### config.mk
export PLATFORM = ihp-sg13g2
export DESIGN_NAME = uart_rx_ctrl_flat
export DESIGN_NICKNAME = d
export VERILOG_FILES = /design/src/rtl/uart_rx_ctrl_if.sv /design/src/rtl/uart_rx_ctrl.sv /design/src/flat_wrapper.sv
export SDC_FILE = /design/constraint.sdc
export NUM_CORES = 1
export LEC_CHECK = 0
export BUFFER_PORTS_ARGS = -buffer_cell sg13g2_buf_2
export CAP_MARGIN = 30
export CORE_MARGIN = 20
export CORE_UTILIZATION = 25
export DETAILED_ROUTE_END_ITERATION = 12
export MAX_ROUTING_LAYER = Metal4
export SYNTH_ARGS = -nofsm -noshare
export SYNTH_HDL_FRONTEND = slang
export SYNTH_SLANG_ARGS = --single-unit
### constraint.sdc
create_clock -name PCLK -period 1.9 [get_ports PCLK]
set_input_delay 0.095 -clock PCLK [delete_from_list [all_inputs] [get_ports PCLK]]
set_output_delay 0.095 -clock PCLK [all_outputs]
set_load 0.02 [all_outputs]
### src/rtl/uart_rx_ctrl_if.sv
// Signal bundle between the UART receive sequencer and its host / line side.
// rx_state exposes the receiver FSM encoding for observation.
interface uart_rx_ctrl_if;
   logic       rx_sample_pulse;
   logic       rxd;
   logic       data_bits_8;
   logic       parity_odd;
   logic       rx_read;
   logic [7:0] rx_data;
   logic       rx_data_valid;
   logic       framing_err;
   logic       parity_err;
   logic       overrun_err;
   logic       rx_busy;
   logic [2:0] rx_state;

   // rx_read is a one-cycle pulse. When it meets rx_data_valid=1, the
   // holding register and its flags are released on the same PCLK edge
   // (or reloaded, if a new character commits on that edge).
   modport master (
      output rx_sample_pulse, rxd, data_bits_8, parity_odd, rx_read,
      input  rx_data, rx_data_valid, framing_err, parity_err, overrun_err,
      input  rx_busy, rx_state
   );

   modport slave (
      input  rx_sample_pulse, rxd, data_bits_8, parity_odd, rx_read,
      output rx_data, rx_data_valid, framing_err, parity_err, overrun_err,
      output rx_busy, rx_state
   );
endinterface

### src/rtl/uart_rx_ctrl.sv
// UART receive sequencer: 16x-oversampled start/data/stop capture into a holding register.
// Optional parity checking is compiled in with `define UART_RX_PARITY_EN.
module uart_rx_ctrl #(
   parameter int SYNC_STAGES = 2,
   parameter int OVS_LAST    = 15,
   parameter int START_MID   = 7
) (
   input  logic          PCLK,
   input  logic          PRESET,
   uart_rx_ctrl_if.slave bus
);

   localparam logic [3:0] L_OVS_LAST  = 4'(OVS_LAST);
   localparam logic [3:0] L_START_MID = 4'(START_MID);

   typedef enum logic [2:0] {
      S_IDLE   = 3'd0,
      S_START  = 3'd1,
      S_DATA   = 3'd2,
`ifdef UART_RX_PARITY_EN
      S_PARITY = 3'd3,
`endif
      S_STOP   = 3'd4
   } state_t;

   state_t           r_state, w_state_nxt;
   logic [SYNC_STAGES-1:0] r_sync;
   logic             r_rxd_s_d;
   logic [3:0]       r_ovs_cnt, w_ovs_nxt;
   logic [3:0]       r_bit_cnt, w_bit_nxt;
   logic [7:0]       r_shift, w_shift_nxt;
   logic             r_d8, w_d8_nxt;
   logic             w_rxd_s;
   logic             w_tick;
   logic             w_last_bit;
   logic             w_commit;
   logic             w_pe;
   logic [7:0]       r_rx_data;
   logic             r_valid, r_fe, r_pe, r_oe;

   assign w_rxd_s    = r_sync[SYNC_STAGES-1];
   assign w_tick     = bus.rx_sample_pulse;
   assign w_last_bit = (r_bit_cnt == (r_d8 ? 4'd7 : 4'd6));

   always_ff @(posedge PCLK or posedge PRESET) begin
      if (PRESET) begin
         r_sync    <= '1;
         r_rxd_s_d <= 1'b1;
      end else begin
         r_sync    <= {r_sync[SYNC_STAGES-2:0], bus.rxd};
         r_rxd_s_d <= w_rxd_s;
      end
   end

`ifdef UART_RX_PARITY_EN
   logic r_par_bit, w_par_nxt;
   logic r_odd, w_odd_nxt;
   // Data bits plus parity bit must XOR to 1 for odd parity, 0 for even.
   assign w_pe = ((^r_shift) ^ r_par_bit) != r_odd;
`else
   logic w_unused_parity_odd;
   assign w_unused_parity_odd = bus.parity_odd;
   assign w_pe = 1'b0;
`endif

   always_comb begin
      w_state_nxt = r_state;
      w_ovs_nxt   = r_ovs_cnt;
      w_bit_nxt   = r_bit_cnt;
      w_shift_nxt = r_shift;
      w_d8_nxt    = r_d8;
`ifdef UART_RX_PARITY_EN
      w_par_nxt   = r_par_bit;
      w_odd_nxt   = r_odd;
`endif
      w_commit    = 1'b0;
      case (r_state)
         S_IDLE: begin
            // Start detection runs every PCLK, not just on ticks.
            if (r_rxd_s_d && !w_rxd_s) begin
               w_state_nxt = S_START;
               w_ovs_nxt   = '0;
            end
         end
         S_START: begin
            if (w_tick) begin
               if (r_ovs_cnt == L_START_MID) begin
                  w_ovs_nxt = '0;
                  if (!w_rxd_s) begin
                     w_state_nxt = S_DATA;
                     w_bit_nxt   = '0;
                     w_shift_nxt = '0;
                     w_d8_nxt    = bus.data_bits_8;
`ifdef UART_RX_PARITY_EN
                     w_odd_nxt   = bus.parity_odd;
`endif
                  end else begin
                     w_state_nxt = S_IDLE;
                  end
               end else begin
                  w_ovs_nxt = r_ovs_cnt + 4'd1;
               end
            end
         end
         S_DATA: begin
            if (w_tick) begin
               if (r_ovs_cnt == L_OVS_LAST) begin
                  w_shift_nxt[r_bit_cnt[2:0]] = w_rxd_s;
                  w_bit_nxt = r_bit_cnt + 4'd1;
                  w_ovs_nxt = '0;
                  if (w_last_bit) begin
`ifdef UART_RX_PARITY_EN
                     w_state_nxt = S_PARITY;
`else
                     w_state_nxt = S_STOP;
`endif
                  end
               end else begin
                  w_ovs_nxt = r_ovs_cnt + 4'd1;
               end
            end
         end
`ifdef UART_RX_PARITY_EN
         S_PARITY: begin
            if (w_tick) begin
               if (r_ovs_cnt == L_OVS_LAST) begin
                  w_par_nxt   = w_rxd_s;
                  w_state_nxt = S_STOP;
                  w_ovs_nxt   = '0;
               end else begin
                  w_ovs_nxt = r_ovs_cnt + 4'd1;
               end
            end
         end
`endif
         S_STOP: begin
            if (w_tick) begin
               if (r_ovs_cnt == L_OVS_LAST) begin
                  w_commit    = 1'b1;
                  w_state_nxt = S_IDLE;
                  w_ovs_nxt   = '0;
               end else begin
                  w_ovs_nxt = r_ovs_cnt + 4'd1;
               end
            end
         end
         default: begin
            w_state_nxt = S_IDLE;
            w_ovs_nxt   = '0;
         end
      endcase
   end

   always_ff @(posedge PCLK or posedge PRESET) begin
      if (PRESET) begin
         r_state   <= S_IDLE;
         r_ovs_cnt <= '0;
         r_bit_cnt <= '0;
         r_shift   <= '0;
         r_d8      <= 1'b0;
`ifdef UART_RX_PARITY_EN
         r_par_bit <= 1'b0;
         r_odd     <= 1'b0;
`endif
      end else begin
         r_state   <= w_state_nxt;
         r_ovs_cnt <= w_ovs_nxt;
         r_bit_cnt <= w_bit_nxt;
         r_shift   <= w_shift_nxt;
         r_d8      <= w_d8_nxt;
`ifdef UART_RX_PARITY_EN
         r_par_bit <= w_par_nxt;
         r_odd     <= w_odd_nxt;
`endif
      end
   end

   always_ff @(posedge PCLK or posedge PRESET) begin
      if (PRESET) begin
         r_rx_data <= '0;
         r_valid   <= 1'b0;
         r_fe      <= 1'b0;
         r_pe      <= 1'b0;
         r_oe      <= 1'b0;
      end else if (w_commit) begin
         // A read on the commit edge frees the register for the new character.
         if (!r_valid || bus.rx_read) begin
            r_rx_data <= r_shift;
            r_valid   <= 1'b1;
            r_fe      <= ~w_rxd_s;
            r_pe      <= w_pe;
            r_oe      <= 1'b0;
         end else begin
            r_oe      <= 1'b1;
         end
      end else if (bus.rx_read && r_valid) begin
         r_valid <= 1'b0;
         r_fe    <= 1'b0;
         r_pe    <= 1'b0;
         r_oe    <= 1'b0;
      end
   end

   assign bus.rx_data       = r_rx_data;
   assign bus.rx_data_valid = r_valid;
   assign bus.framing_err   = r_fe;
   assign bus.parity_err    = r_pe;
   assign bus.overrun_err   = r_oe;
   assign bus.rx_busy       = (r_state != S_IDLE);
   assign bus.rx_state      = r_state;

endmodule
### src/flat_wrapper.sv
// flat-port wrapper written by rule: the top's interface ports become plain ports
module uart_rx_ctrl_flat 
#(
   parameter int SYNC_STAGES = 2,
   parameter int OVS_LAST    = 15,
   parameter int START_MID   = 7
)
  (PCLK, PRESET, bus_rx_sample_pulse, bus_rxd, bus_data_bits_8, bus_parity_odd, bus_rx_read, bus_rx_data, bus_rx_data_valid, bus_framing_err, bus_parity_err, bus_overrun_err, bus_rx_busy, bus_rx_state);
  uart_rx_ctrl_if bus_i ();
  input  logic PCLK;
  input  logic PRESET;
  input wire logic [$bits(bus_i.rx_sample_pulse)-1:0] bus_rx_sample_pulse;
  input wire logic [$bits(bus_i.rxd)-1:0] bus_rxd;
  input wire logic [$bits(bus_i.data_bits_8)-1:0] bus_data_bits_8;
  input wire logic [$bits(bus_i.parity_odd)-1:0] bus_parity_odd;
  input wire logic [$bits(bus_i.rx_read)-1:0] bus_rx_read;
  output wire logic [$bits(bus_i.rx_data)-1:0] bus_rx_data;
  output wire logic [$bits(bus_i.rx_data_valid)-1:0] bus_rx_data_valid;
  output wire logic [$bits(bus_i.framing_err)-1:0] bus_framing_err;
  output wire logic [$bits(bus_i.parity_err)-1:0] bus_parity_err;
  output wire logic [$bits(bus_i.overrun_err)-1:0] bus_overrun_err;
  output wire logic [$bits(bus_i.rx_busy)-1:0] bus_rx_busy;
  output wire logic [$bits(bus_i.rx_state)-1:0] bus_rx_state;
  assign bus_i.rx_sample_pulse = bus_rx_sample_pulse;
  assign bus_i.rxd = bus_rxd;
  assign bus_i.data_bits_8 = bus_data_bits_8;
  assign bus_i.parity_odd = bus_parity_odd;
  assign bus_i.rx_read = bus_rx_read;
  assign bus_rx_data = bus_i.rx_data;
  assign bus_rx_data_valid = bus_i.rx_data_valid;
  assign bus_framing_err = bus_i.framing_err;
  assign bus_parity_err = bus_i.parity_err;
  assign bus_overrun_err = bus_i.overrun_err;
  assign bus_rx_busy = bus_i.rx_busy;
  assign bus_rx_state = bus_i.rx_state;
  uart_rx_ctrl #(.SYNC_STAGES(SYNC_STAGES), .OVS_LAST(OVS_LAST), .START_MID(START_MID)) u_core (.PCLK(PCLK), .PRESET(PRESET), .bus(bus_i));
endmodule
=== After elaboration in Yosys (flattened, before gate mapping) ===
Cells that the tools add are included.
W data, S select, Z words.

* Output and inout port bits: 16
* Word-level logic and storage cells: 95
* Register bits: 35
* Bits of input ports: 7

* Add/subtract/negate cells: 2
* Bitwise gates (word level): 1
* Mux-type cells: 44
* Reductions and logical operators: 17
* Equality and inequality tests: 17
* $lt $le $gt $ge: 2

{| class="wikitable"
|+ Operators with widths
! kind !! number
|-
| $mux W4 || 10
|-
| $mux W8 || 5
|-
| $mux W3 || 8
|-
| $pmux W8 S2 || 1
|-
| $mux W1 || 14
|-
| $ne A2 B1 Y1 const B || 6
|-
| $pmux W3 S4 || 1
|-
| $pmux W4 S3 || 1
|-
| $ne A2 B2 Y1 const B || 5
|-
| $add A4 B1 Y4 const B || 2
|-
| $bwmux W8 || 1
|-
| $pmux W4 S2 || 1
|-
| $reduce_and A8 Y1 || 1
|-
| $reduce_and A6 Y1 || 1
|-
| $eq A4 B3 Y1 const B || 1
|-
| $eq A4 B4 Y1 || 1
|-
| $eq A4 B4 Y1 const B || 1
|-
| $lt A3 B4 Y1 const B || 1
|-
| $reduce_and A2 Y1 || 2
|-
| $reduce_and A4 Y1 || 1
|-
| $reduce_bool A2 Y1 || 2
|-
| $demux W1 S3 || 1
|-
| $eq A3 B1 Y1 const B || 1
|-
| $eq A3 B2 Y1 const B || 1
|-
| other kinds (11) || 14
|}

=== Longest topological paths before layout ===
Gate-level depths: netlist of the first run.

* Word-level depth: 8
* Gate-level depth with buffers: 7
* Depth with buffers taken out: 5

=== Worst setup path after synthesis of the first run ===
No wires, ideal clock.

* Path type: flip-flop to flip-flop
* From: reg u_core.r_state[1], in the netlist u_core.bus.rx_state[1]
* To: reg u_core.r_rx_data[0], in the netlist u_core.bus.rx_data[0]
* Data required time: 1,781 ps
* Cell stages (with the launch flop): 6
* Library setup time: 119 ps
* Arrival time: 1,017 ps
* Slack: 765 ps
* Cells stage by stage: dfrbpq_1 buf_4 nand2b_2 nor4_2 nand2_2 mux2_1

* Cells in the longest elaborated chain, start to end: 3

{| class="wikitable"
|+ RTL lines
! element !! line !! RTL
|-
| start, declared || uart_rx_ctrl.sv:26 || <nowiki>state_t r_state, w_state_nxt;</nowiki>
|-
| start signal, assigned || uart_rx_ctrl.sv:166 || <nowiki>r_state <= w_state_nxt;</nowiki>
|-
| $eq A3 B3 Y1 || uart_rx_ctrl.sv:77 || <nowiki>case (r_state)</nowiki>
|-
| $mux W1 || uart_rx_ctrl.sv:77 ||
|-
| $reduce_and A2 Y1 (no source line) || n/a ||
|-
| end signal, assigned || uart_rx_ctrl.sv:188 || <nowiki>r_rx_data <= r_shift;</nowiki>
|-
| end, declared || uart_rx_ctrl.sv:38 || <nowiki>logic [7:0] r_rx_data;</nowiki>
|}

Every way passes these cells.
A chain may end at the register's enable or synchronous reset.

=== Worst setup path after layout of the first run ===
* From: reg u_core.r_state[1], in the netlist u_core.bus.rx_state[1]
* To: reg u_core.r_rx_data[3], in the netlist u_core.bus.rx_data[3]

Same word-level chain as after synthesis.

==> results of run 1 <==
## state kept, by name, indices dropped and copies added (netlist names)
register	flops
u_core.r_ovs_cnt	4
u_core.r_bit_cnt	4
u_core.r_d8	1
u_core.r_shift	8
u_core.bus.framing_err	1
u_core.bus.overrun_err	1
u_core.bus.rx_state	3
u_core.r_sync	2
u_core.bus.rx_data_valid	1
u_core.r_rxd_s_d	1
u_core.bus.rx_data	8
## where the power goes
part | total (W) | internal, W | switching (W)
clock network | 0.000360 | 0.000183 | 0.000176
logic | 0.000375 | 0.000150 | 0.000226
registers | 0.00111 | 0.00107 | 0.0000456
total | 0.00185 | 0.00140 | 0.000448
## final cells by class
cell class	instances	area, um^2	share of cell area (%)
Clock inverter	6	32.7	0.934
Inverter	12	65.3	1.87
Multi-Input combinational cell	129	1300	37.2
Tie cell	1	7.26	0.207
Sequential cell	34	1670	47.6
Clock buffer	9	131	3.73
Timing Repair Buffer	34	294	8.40
## Yosys cell counts (all sizes together)
| library cell | instances |
|---|---|
| dfrbpq | 34 |
| o21ai | 32 |
| nand2 | 16 |
| nor2 | 14 |
| inv | 12 |
| a21oi | 10 |
| mux2 | 10 |
| buf | 8 |
| nand2b | 7 |
| nor2b | 7 |
| nand3 | 6 |
| nand4 | 4 |
| nor3 | 3 |
| or3 | 3 |
| a21o | 2 |
| and2 | 2 |
| and4 | 2 |
| nor4 | 2 |
| or2 | 2 |
| xor2 | 2 |
| a221oi | 1 |
| a22oi | 1 |
| and3 | 1 |
| nand3b | 1 |
| or4 | 1 |
| tielo | 1 |
## routing by layer
layer	share of wire, %	global-route usage [%]	vias to the layer above
Metal5	0	-	-
Metal4	1.0	0	0
Metal3	45	5.57	8
Metal2	54	7.33	600
Metal1	-	-	741
## cell families after synthesis
group | Yosys count | synth area share [%]
compound gates | 46 | 13.8
xor+xnor | 2 | 0.926
buf+inv | 20 | 5.04
flops | 34 | 53.2
mux | 10 | 5.85
other cells | 1 | 0.232
simple gates | 71 | 21.0
## metrics by stage
stage / hold WS [ps] / utilization [%] / instances / setup WS [ps] / instance area [um^2]
global route: 64.5 / 29.7 / 225 / 405 / 3500
floorplan: 146 / - / 184 / 765 / 3130
detailed placement: 185 / 28.2 / 209 / 554 / 3320
global placement: 186 / 28.2 / 209 / 578 / 3320
finish: 71.6 / 29.7 / 225 / 538 / 3500
CTS: 58.8 / 29.7 / 225 / 530 / 3500
## how the worst max path moves through the flow
stage                                                   from                                end  slack (ps)
after floorplan           u_core.bus.rx_state[1]$_DFFE_PP0P_  u_core.bus.rx_data[0]$_DFFE_PP0P_         760
final                     u_core.bus.rx_state[1]$_DFFE_PP0P_  u_core.bus.rx_data[3]$_DFFE_PP0P_         540
after CTS                    u_core.r_ovs_cnt[3]$_DFFE_PP0P_      u_core.r_shift[5]$_DFFE_PP0P_         530
after global routing         u_core.r_ovs_cnt[3]$_DFFE_PP0P_      u_core.r_shift[5]$_DFFE_PP0P_         410
after detailed placement     u_core.r_ovs_cnt[3]$_DFFE_PP0P_      u_core.r_shift[5]$_DFFE_PP0P_         550
after global placement       u_core.r_ovs_cnt[3]$_DFFE_PP0P_      u_core.r_shift[5]$_DFFE_PP0P_         580
## worst max-delay path, delay by kind of cell (launching register included)
kind                   cells  cell delay [ps]
flip-flops                 1              210
buffers and inverters      1              160
multiplexers               1              180
AND/OR/NAND/NOR            3              680
==> reports/metrics.yaml, run 1 <==
nWellTaps: 0
routabilityCongestion: 0.609
cts_tree: "built"
antenna_found_initial: 0
routed_via_density: 6.00
grt_max_degree: 9
gr-usage-all-layers_pct: 4.42
cts_setup_buffers: 0
synth.area.top_cells: "dfrbpq_1 53%, o21ai_1 9.3%, mux2_1 5.2%"
final_max_slew_viol_count: 0
layout_commonest_cell: "dfrbpq_1"
netlist.area_leader.share_pct: 53.2
slew_headroom_pct: 89.0
setup_tns_ps: 0
cts_hold_buffers: 1
die_area_um2: 23100
drc: 0
setup_viol: 0
max_freq_mhz: 734
mappedNetlistNets: 191
syn-cell-area_um2: 3130
arrival_ps: 1470
drive_gt1_share_pct: 15.6
cts.sinks: 34
finalCritPeriodShare_pct: 71.7
dr.pass1.iters: 4
total_power_w: 0.00185
cts_made_buffers: 9
synth_seq_cells: 34
hold_path_depth: 2
synth_cell_type_count: 34
routed_wl_um: 5220
n_fill_cell: 800
drt-metal2-wl_um: 2790
cp_cell_sequence: "buf_1 > nand2b_2 > nor4_2 > nand2_2 > mux2_1"
worstMarginPinSlew_ps: 275
ios: 23
final.min_clock_period_ps: 1360
mostFrequentLayoutCells: "34 x dfrbpq_1, 32 x o21ai_1, 21 x buf_2, 18 x inv_1, 15 x nand2_1"
yosysSeqAreaShare_pct: 53.2
wl_metal3_um: 2370
rsz0062_at_grt: "no"
r2r-start: "u_core.bus.rx_state[1]$_DFFE_PP0P_"
nets: 228
status: "completed"
required_ps: 2000
first_iter_violations: 32
critPathKind: "reg -> reg"
grt_pass1_wl_um: 8390
holdPathEnd: "u_core.r_d8$_DFFE_PP0P_"
cpMaxStageDelayCell: "nor4_2"
start_util_pct: 26.6
yosys_warnings: 1
wl_per_cell_um: 23.2
vdd.ir_drop.worst_mv: 4.01
postSynthAreaPerCell_um2: 17.0
max_stage_delay_ps: 270
synth_cells: 184
clock_path_buffers: 2
antenna_left: 0
syn2layout_area_growth_pct: 11.6
rows: 28
holdCritStartpoint: "bus_data_bits_8"
critPathLaunchType: "flip-flop"
reg2reg_depth: 5
cap_violations: 0
ctsResizeCount: 0
clkLatencyLatePin_ps: 230
dp_hpwl_um: 3930
antenna_cells: 0
hold_viol: 0
die_h_um: 152
cp-end-kind: "flip-flop"
critPathMaxFanout: 8
core-area_um2: 11800
root_buffer: "buf_4"
clk_pin_slew_worst_paths_ps: 50
reg2reg_setup_slack_ps: 540
grt_pass1_vias: 1414
fin_worst_skew_ps: 9.70
via_count: 1349
synth_top_area_cell: "dfrbpq_1"
drv_fanout: 0
power.density_nw_per_um2: 528
p_leak_nw: 531
min_path_type: "in -> reg"
fp.dieW_um: 152
ctsHtreeMaxLevel: 3
timing.rr.end: "u_core.bus.rx_data[3]$_DFFE_PP0P_"
wl_metal4_um: 52
portBuffers: 20
grt-ovfl-total: 0
(Power assumes the default switching activity.)
==> inputs of run 2 (changes only) <==
clock period = 1.2 ns   (was 1.9 ns; I/O delays follow)
==> run 2 against run 1 <==
Clock skew down 3.0 ps. Setup slack worse by 460 ps. Hold slack got worse by 42 ps. Flip-flop and latch count did not move. Cell count grew 8.9%. Maximum frequency grew 21%. Wire length is 4.5% higher. Count of clock-buffer cells in the layout stayed put. Critical path type unchanged. Critical endpoint is now u_core.r_shift[4]$_DFFE_PP0P_. Largest power group unchanged. Highest routed layer unchanged.
==> reports/metrics.yaml, run 2 (synthesized netlist as in run 1, its figures left out) <==
vdd.ir_drop.worst_mv: 8.26  # +110%
critPathMaxFanout: 6  # -2
cts.sinks: 34  # unchanged
root_buffer: "buf_4"
final_max_slew_viol_count: 0  # unchanged
mostFrequentLayoutCells: "34 x dfrbpq_1, 32 x o21ai_1, 26 x buf_2, 24 x buf_1, 18 x inv_1"
fin_worst_skew_ps: 6.74  # -2.96 ps
grt-ovfl-total: 0  # unchanged
crit_start: "u_core.bus.rx_state[1]$_DFFE_PP0P_"
holdCritStartpoint: "bus_data_bits_8"
drive_gt1_share_pct: 18.8  # +3.2 points
drc: 0  # unchanged
dp_cells: 224  # +7.2%
via_count: 1403  # +4.0%
nets: 248  # +8.8%
stdcell_area_um2: 3710  # +5.9%
required_ps: 1300  # -700 ps
portBuffers: 20  # unchanged
die_area_um2: 23100  # unchanged
start_util_pct: 26.6  # unchanged
cap_violations: 0  # unchanged
setup_viol: 0  # unchanged
cp-end-kind: "flip-flop"
core-area_um2: 11800  # unchanged
r2r-start: "u_core.bus.rx_state[1]$_DFFE_PP0P_"
gr-usage-all-layers_pct: 4.52  # +0.10 points
wl_metal3_um: 2410  # +1.6%
syn2layout_area_growth_pct: 18.2
antenna_cells: 0  # unchanged
setup_tns_ps: 0  # unchanged
die_h_um: 152  # unchanged
worstMarginPinSlew_ps: 244  # -31.1 ps
grt_pass1_wl_um: 8470  # +0.94%
ctsHtreeMaxLevel: 3  # unchanged
dr.pass1.iters: 4  # unchanged
ios: 23  # unchanged
hold_viol: 0  # unchanged
nWellTaps: 0  # unchanged
antenna_found_initial: 0  # unchanged
routabilityCongestion: 0.612  # +0.53%
drt-metal2-wl_um: 2930  # +4.9%
grt_pass1_vias: 1402  # -0.85%
arrival_ps: 1220  # -250 ps
wl_metal4_um: 111  # +110%
min_path_type: "in -> reg"
clock_path_buffers: 2  # unchanged
rows: 28  # unchanged
status: "completed"
power.density_nw_per_um2: 813  # +54%
routed_wl_um: 5450  # +4.5%
wl_per_cell_um: 22.3  # -4.0%
cts_made_buffers: 9  # unchanged
critPathKind: "reg -> reg"
fp.dieW_um: 152  # unchanged
critPathLaunchType: "flip-flop"
routed_via_density: 5.73  # -4.5%
finalCritPeriodShare_pct: 93.8  # +22 points
rsz0062_at_grt: "no"
layout_commonest_cell: "dfrbpq_1"
fin_hold_ws_ps: 29.8  # -41.8 ps
place_area_um2: 3460  # +4.2%
slew_headroom_pct: 90.3  # +1.2 points
multi_input_area_um2: 1320  # +0.97%
clk_pin_slew_worst_paths_ps: 40  # about the same
dp_hpwl_um: 4130  # +5.2%
final.min_clock_period_ps: 1130  # -237 ps
n_fill_cell: 792  # -1.0%
place_ws_ps: 45.6  # -508 ps
antenna_left: 0  # unchanged
p_leak_nw: 520  # -2.1%
instances_no_fill: 245  # +8.9%
ff_latch_area_um2: 1670  # unchanged
grt_max_degree: 9  # unchanged
clkLatencyLatePin_ps: 220  # about the same
max_freq_mhz: 889  # +21%
cts_tree: "built"
first_iter_violations: 40  # +25%
drv_fanout: 0  # unchanged
setup_slack_ps: 74.7  # -463 ps
==> run 2: changes by cell type in the layout (fill, tap and decap cells not counted) <==
cell      change
buf_1        +12
buf_2         +5
buf_4         +1
buf_8         +2
nand2_1       -2
nand2_2       +2
nand2b_1      -1
nand2b_2      +1
==> run 2: layer usage <==
metal	share of wire, %	up-vias	track usage (%)
Metal1	-	778	-
Metal2	54	600	7.81
Metal3	44	25	5.46
Metal4	2.0	0	0
Metal5	0	-	-
==> run 2: critical path: stages (launching register included) <==
cell	delay [ps]
dfrbpq_1	230
nor2b_2	170
a22oi_1	90
or4_1	210
buf_2	120
o21ai_1	110
o21ai_1	60
==> run 2: cell type report <==
type | count | share of cell area (%)
multi-input combinational | 129 | 35.5
clock inverter | 6 | 0.881
clock buffer | 9 | 3.53
timing repair buffer | 54 | 13.2
sequential | 34 | 45.0
inverter | 12 | 1.76
tie | 1 | 0.196
==> run 2: report_power, final <==
part / switching (W) / internal (W)
combinational: 0.000400 / 0.000297
clock: 0.000281 / 0.000290
sequential: 0.0000554 / 0.00169
total: 0.000736 / 0.00227
==> run 2: worst paths after layout <==
path                       slack [ps]                               to  cells after the start
max                                70    u_core.r_shift[4]$_DFFE_PP0P_                      6
min                                30          u_core.r_d8$_DFFE_PP0P_                      2
max reg2reg                        70    u_core.r_shift[4]$_DFFE_PP0P_                      6
min reg2reg                       200       u_core.r_sync[1]$_DFF_PP1_                      0
max in group asynchronous         680  u_core.r_bit_cnt[3]$_DFFE_PP0P_                      4
min in group asynchronous         200  u_core.r_ovs_cnt[1]$_DFFE_PP0P_                      2
==> run 2: what timing repair did <==
action	4_1_cts	5_1_grt
hold endpoints to repair	1	0
endpoints found under the setup margin	0	22
resized for setup	0	5
setup buffers	0	5
hold buffers	1	0
==> run 2: stage by stage <==
stage / total power, W / utilization, %
detailed placement: 0.00243 / 29.3
floorplan: 0.00222 / -
CTS: 0.00301 / 30.8
global route: 0.00316 / 31.4
global placement: 0.00242 / 29.3
finish: 0.00301 / 31.4
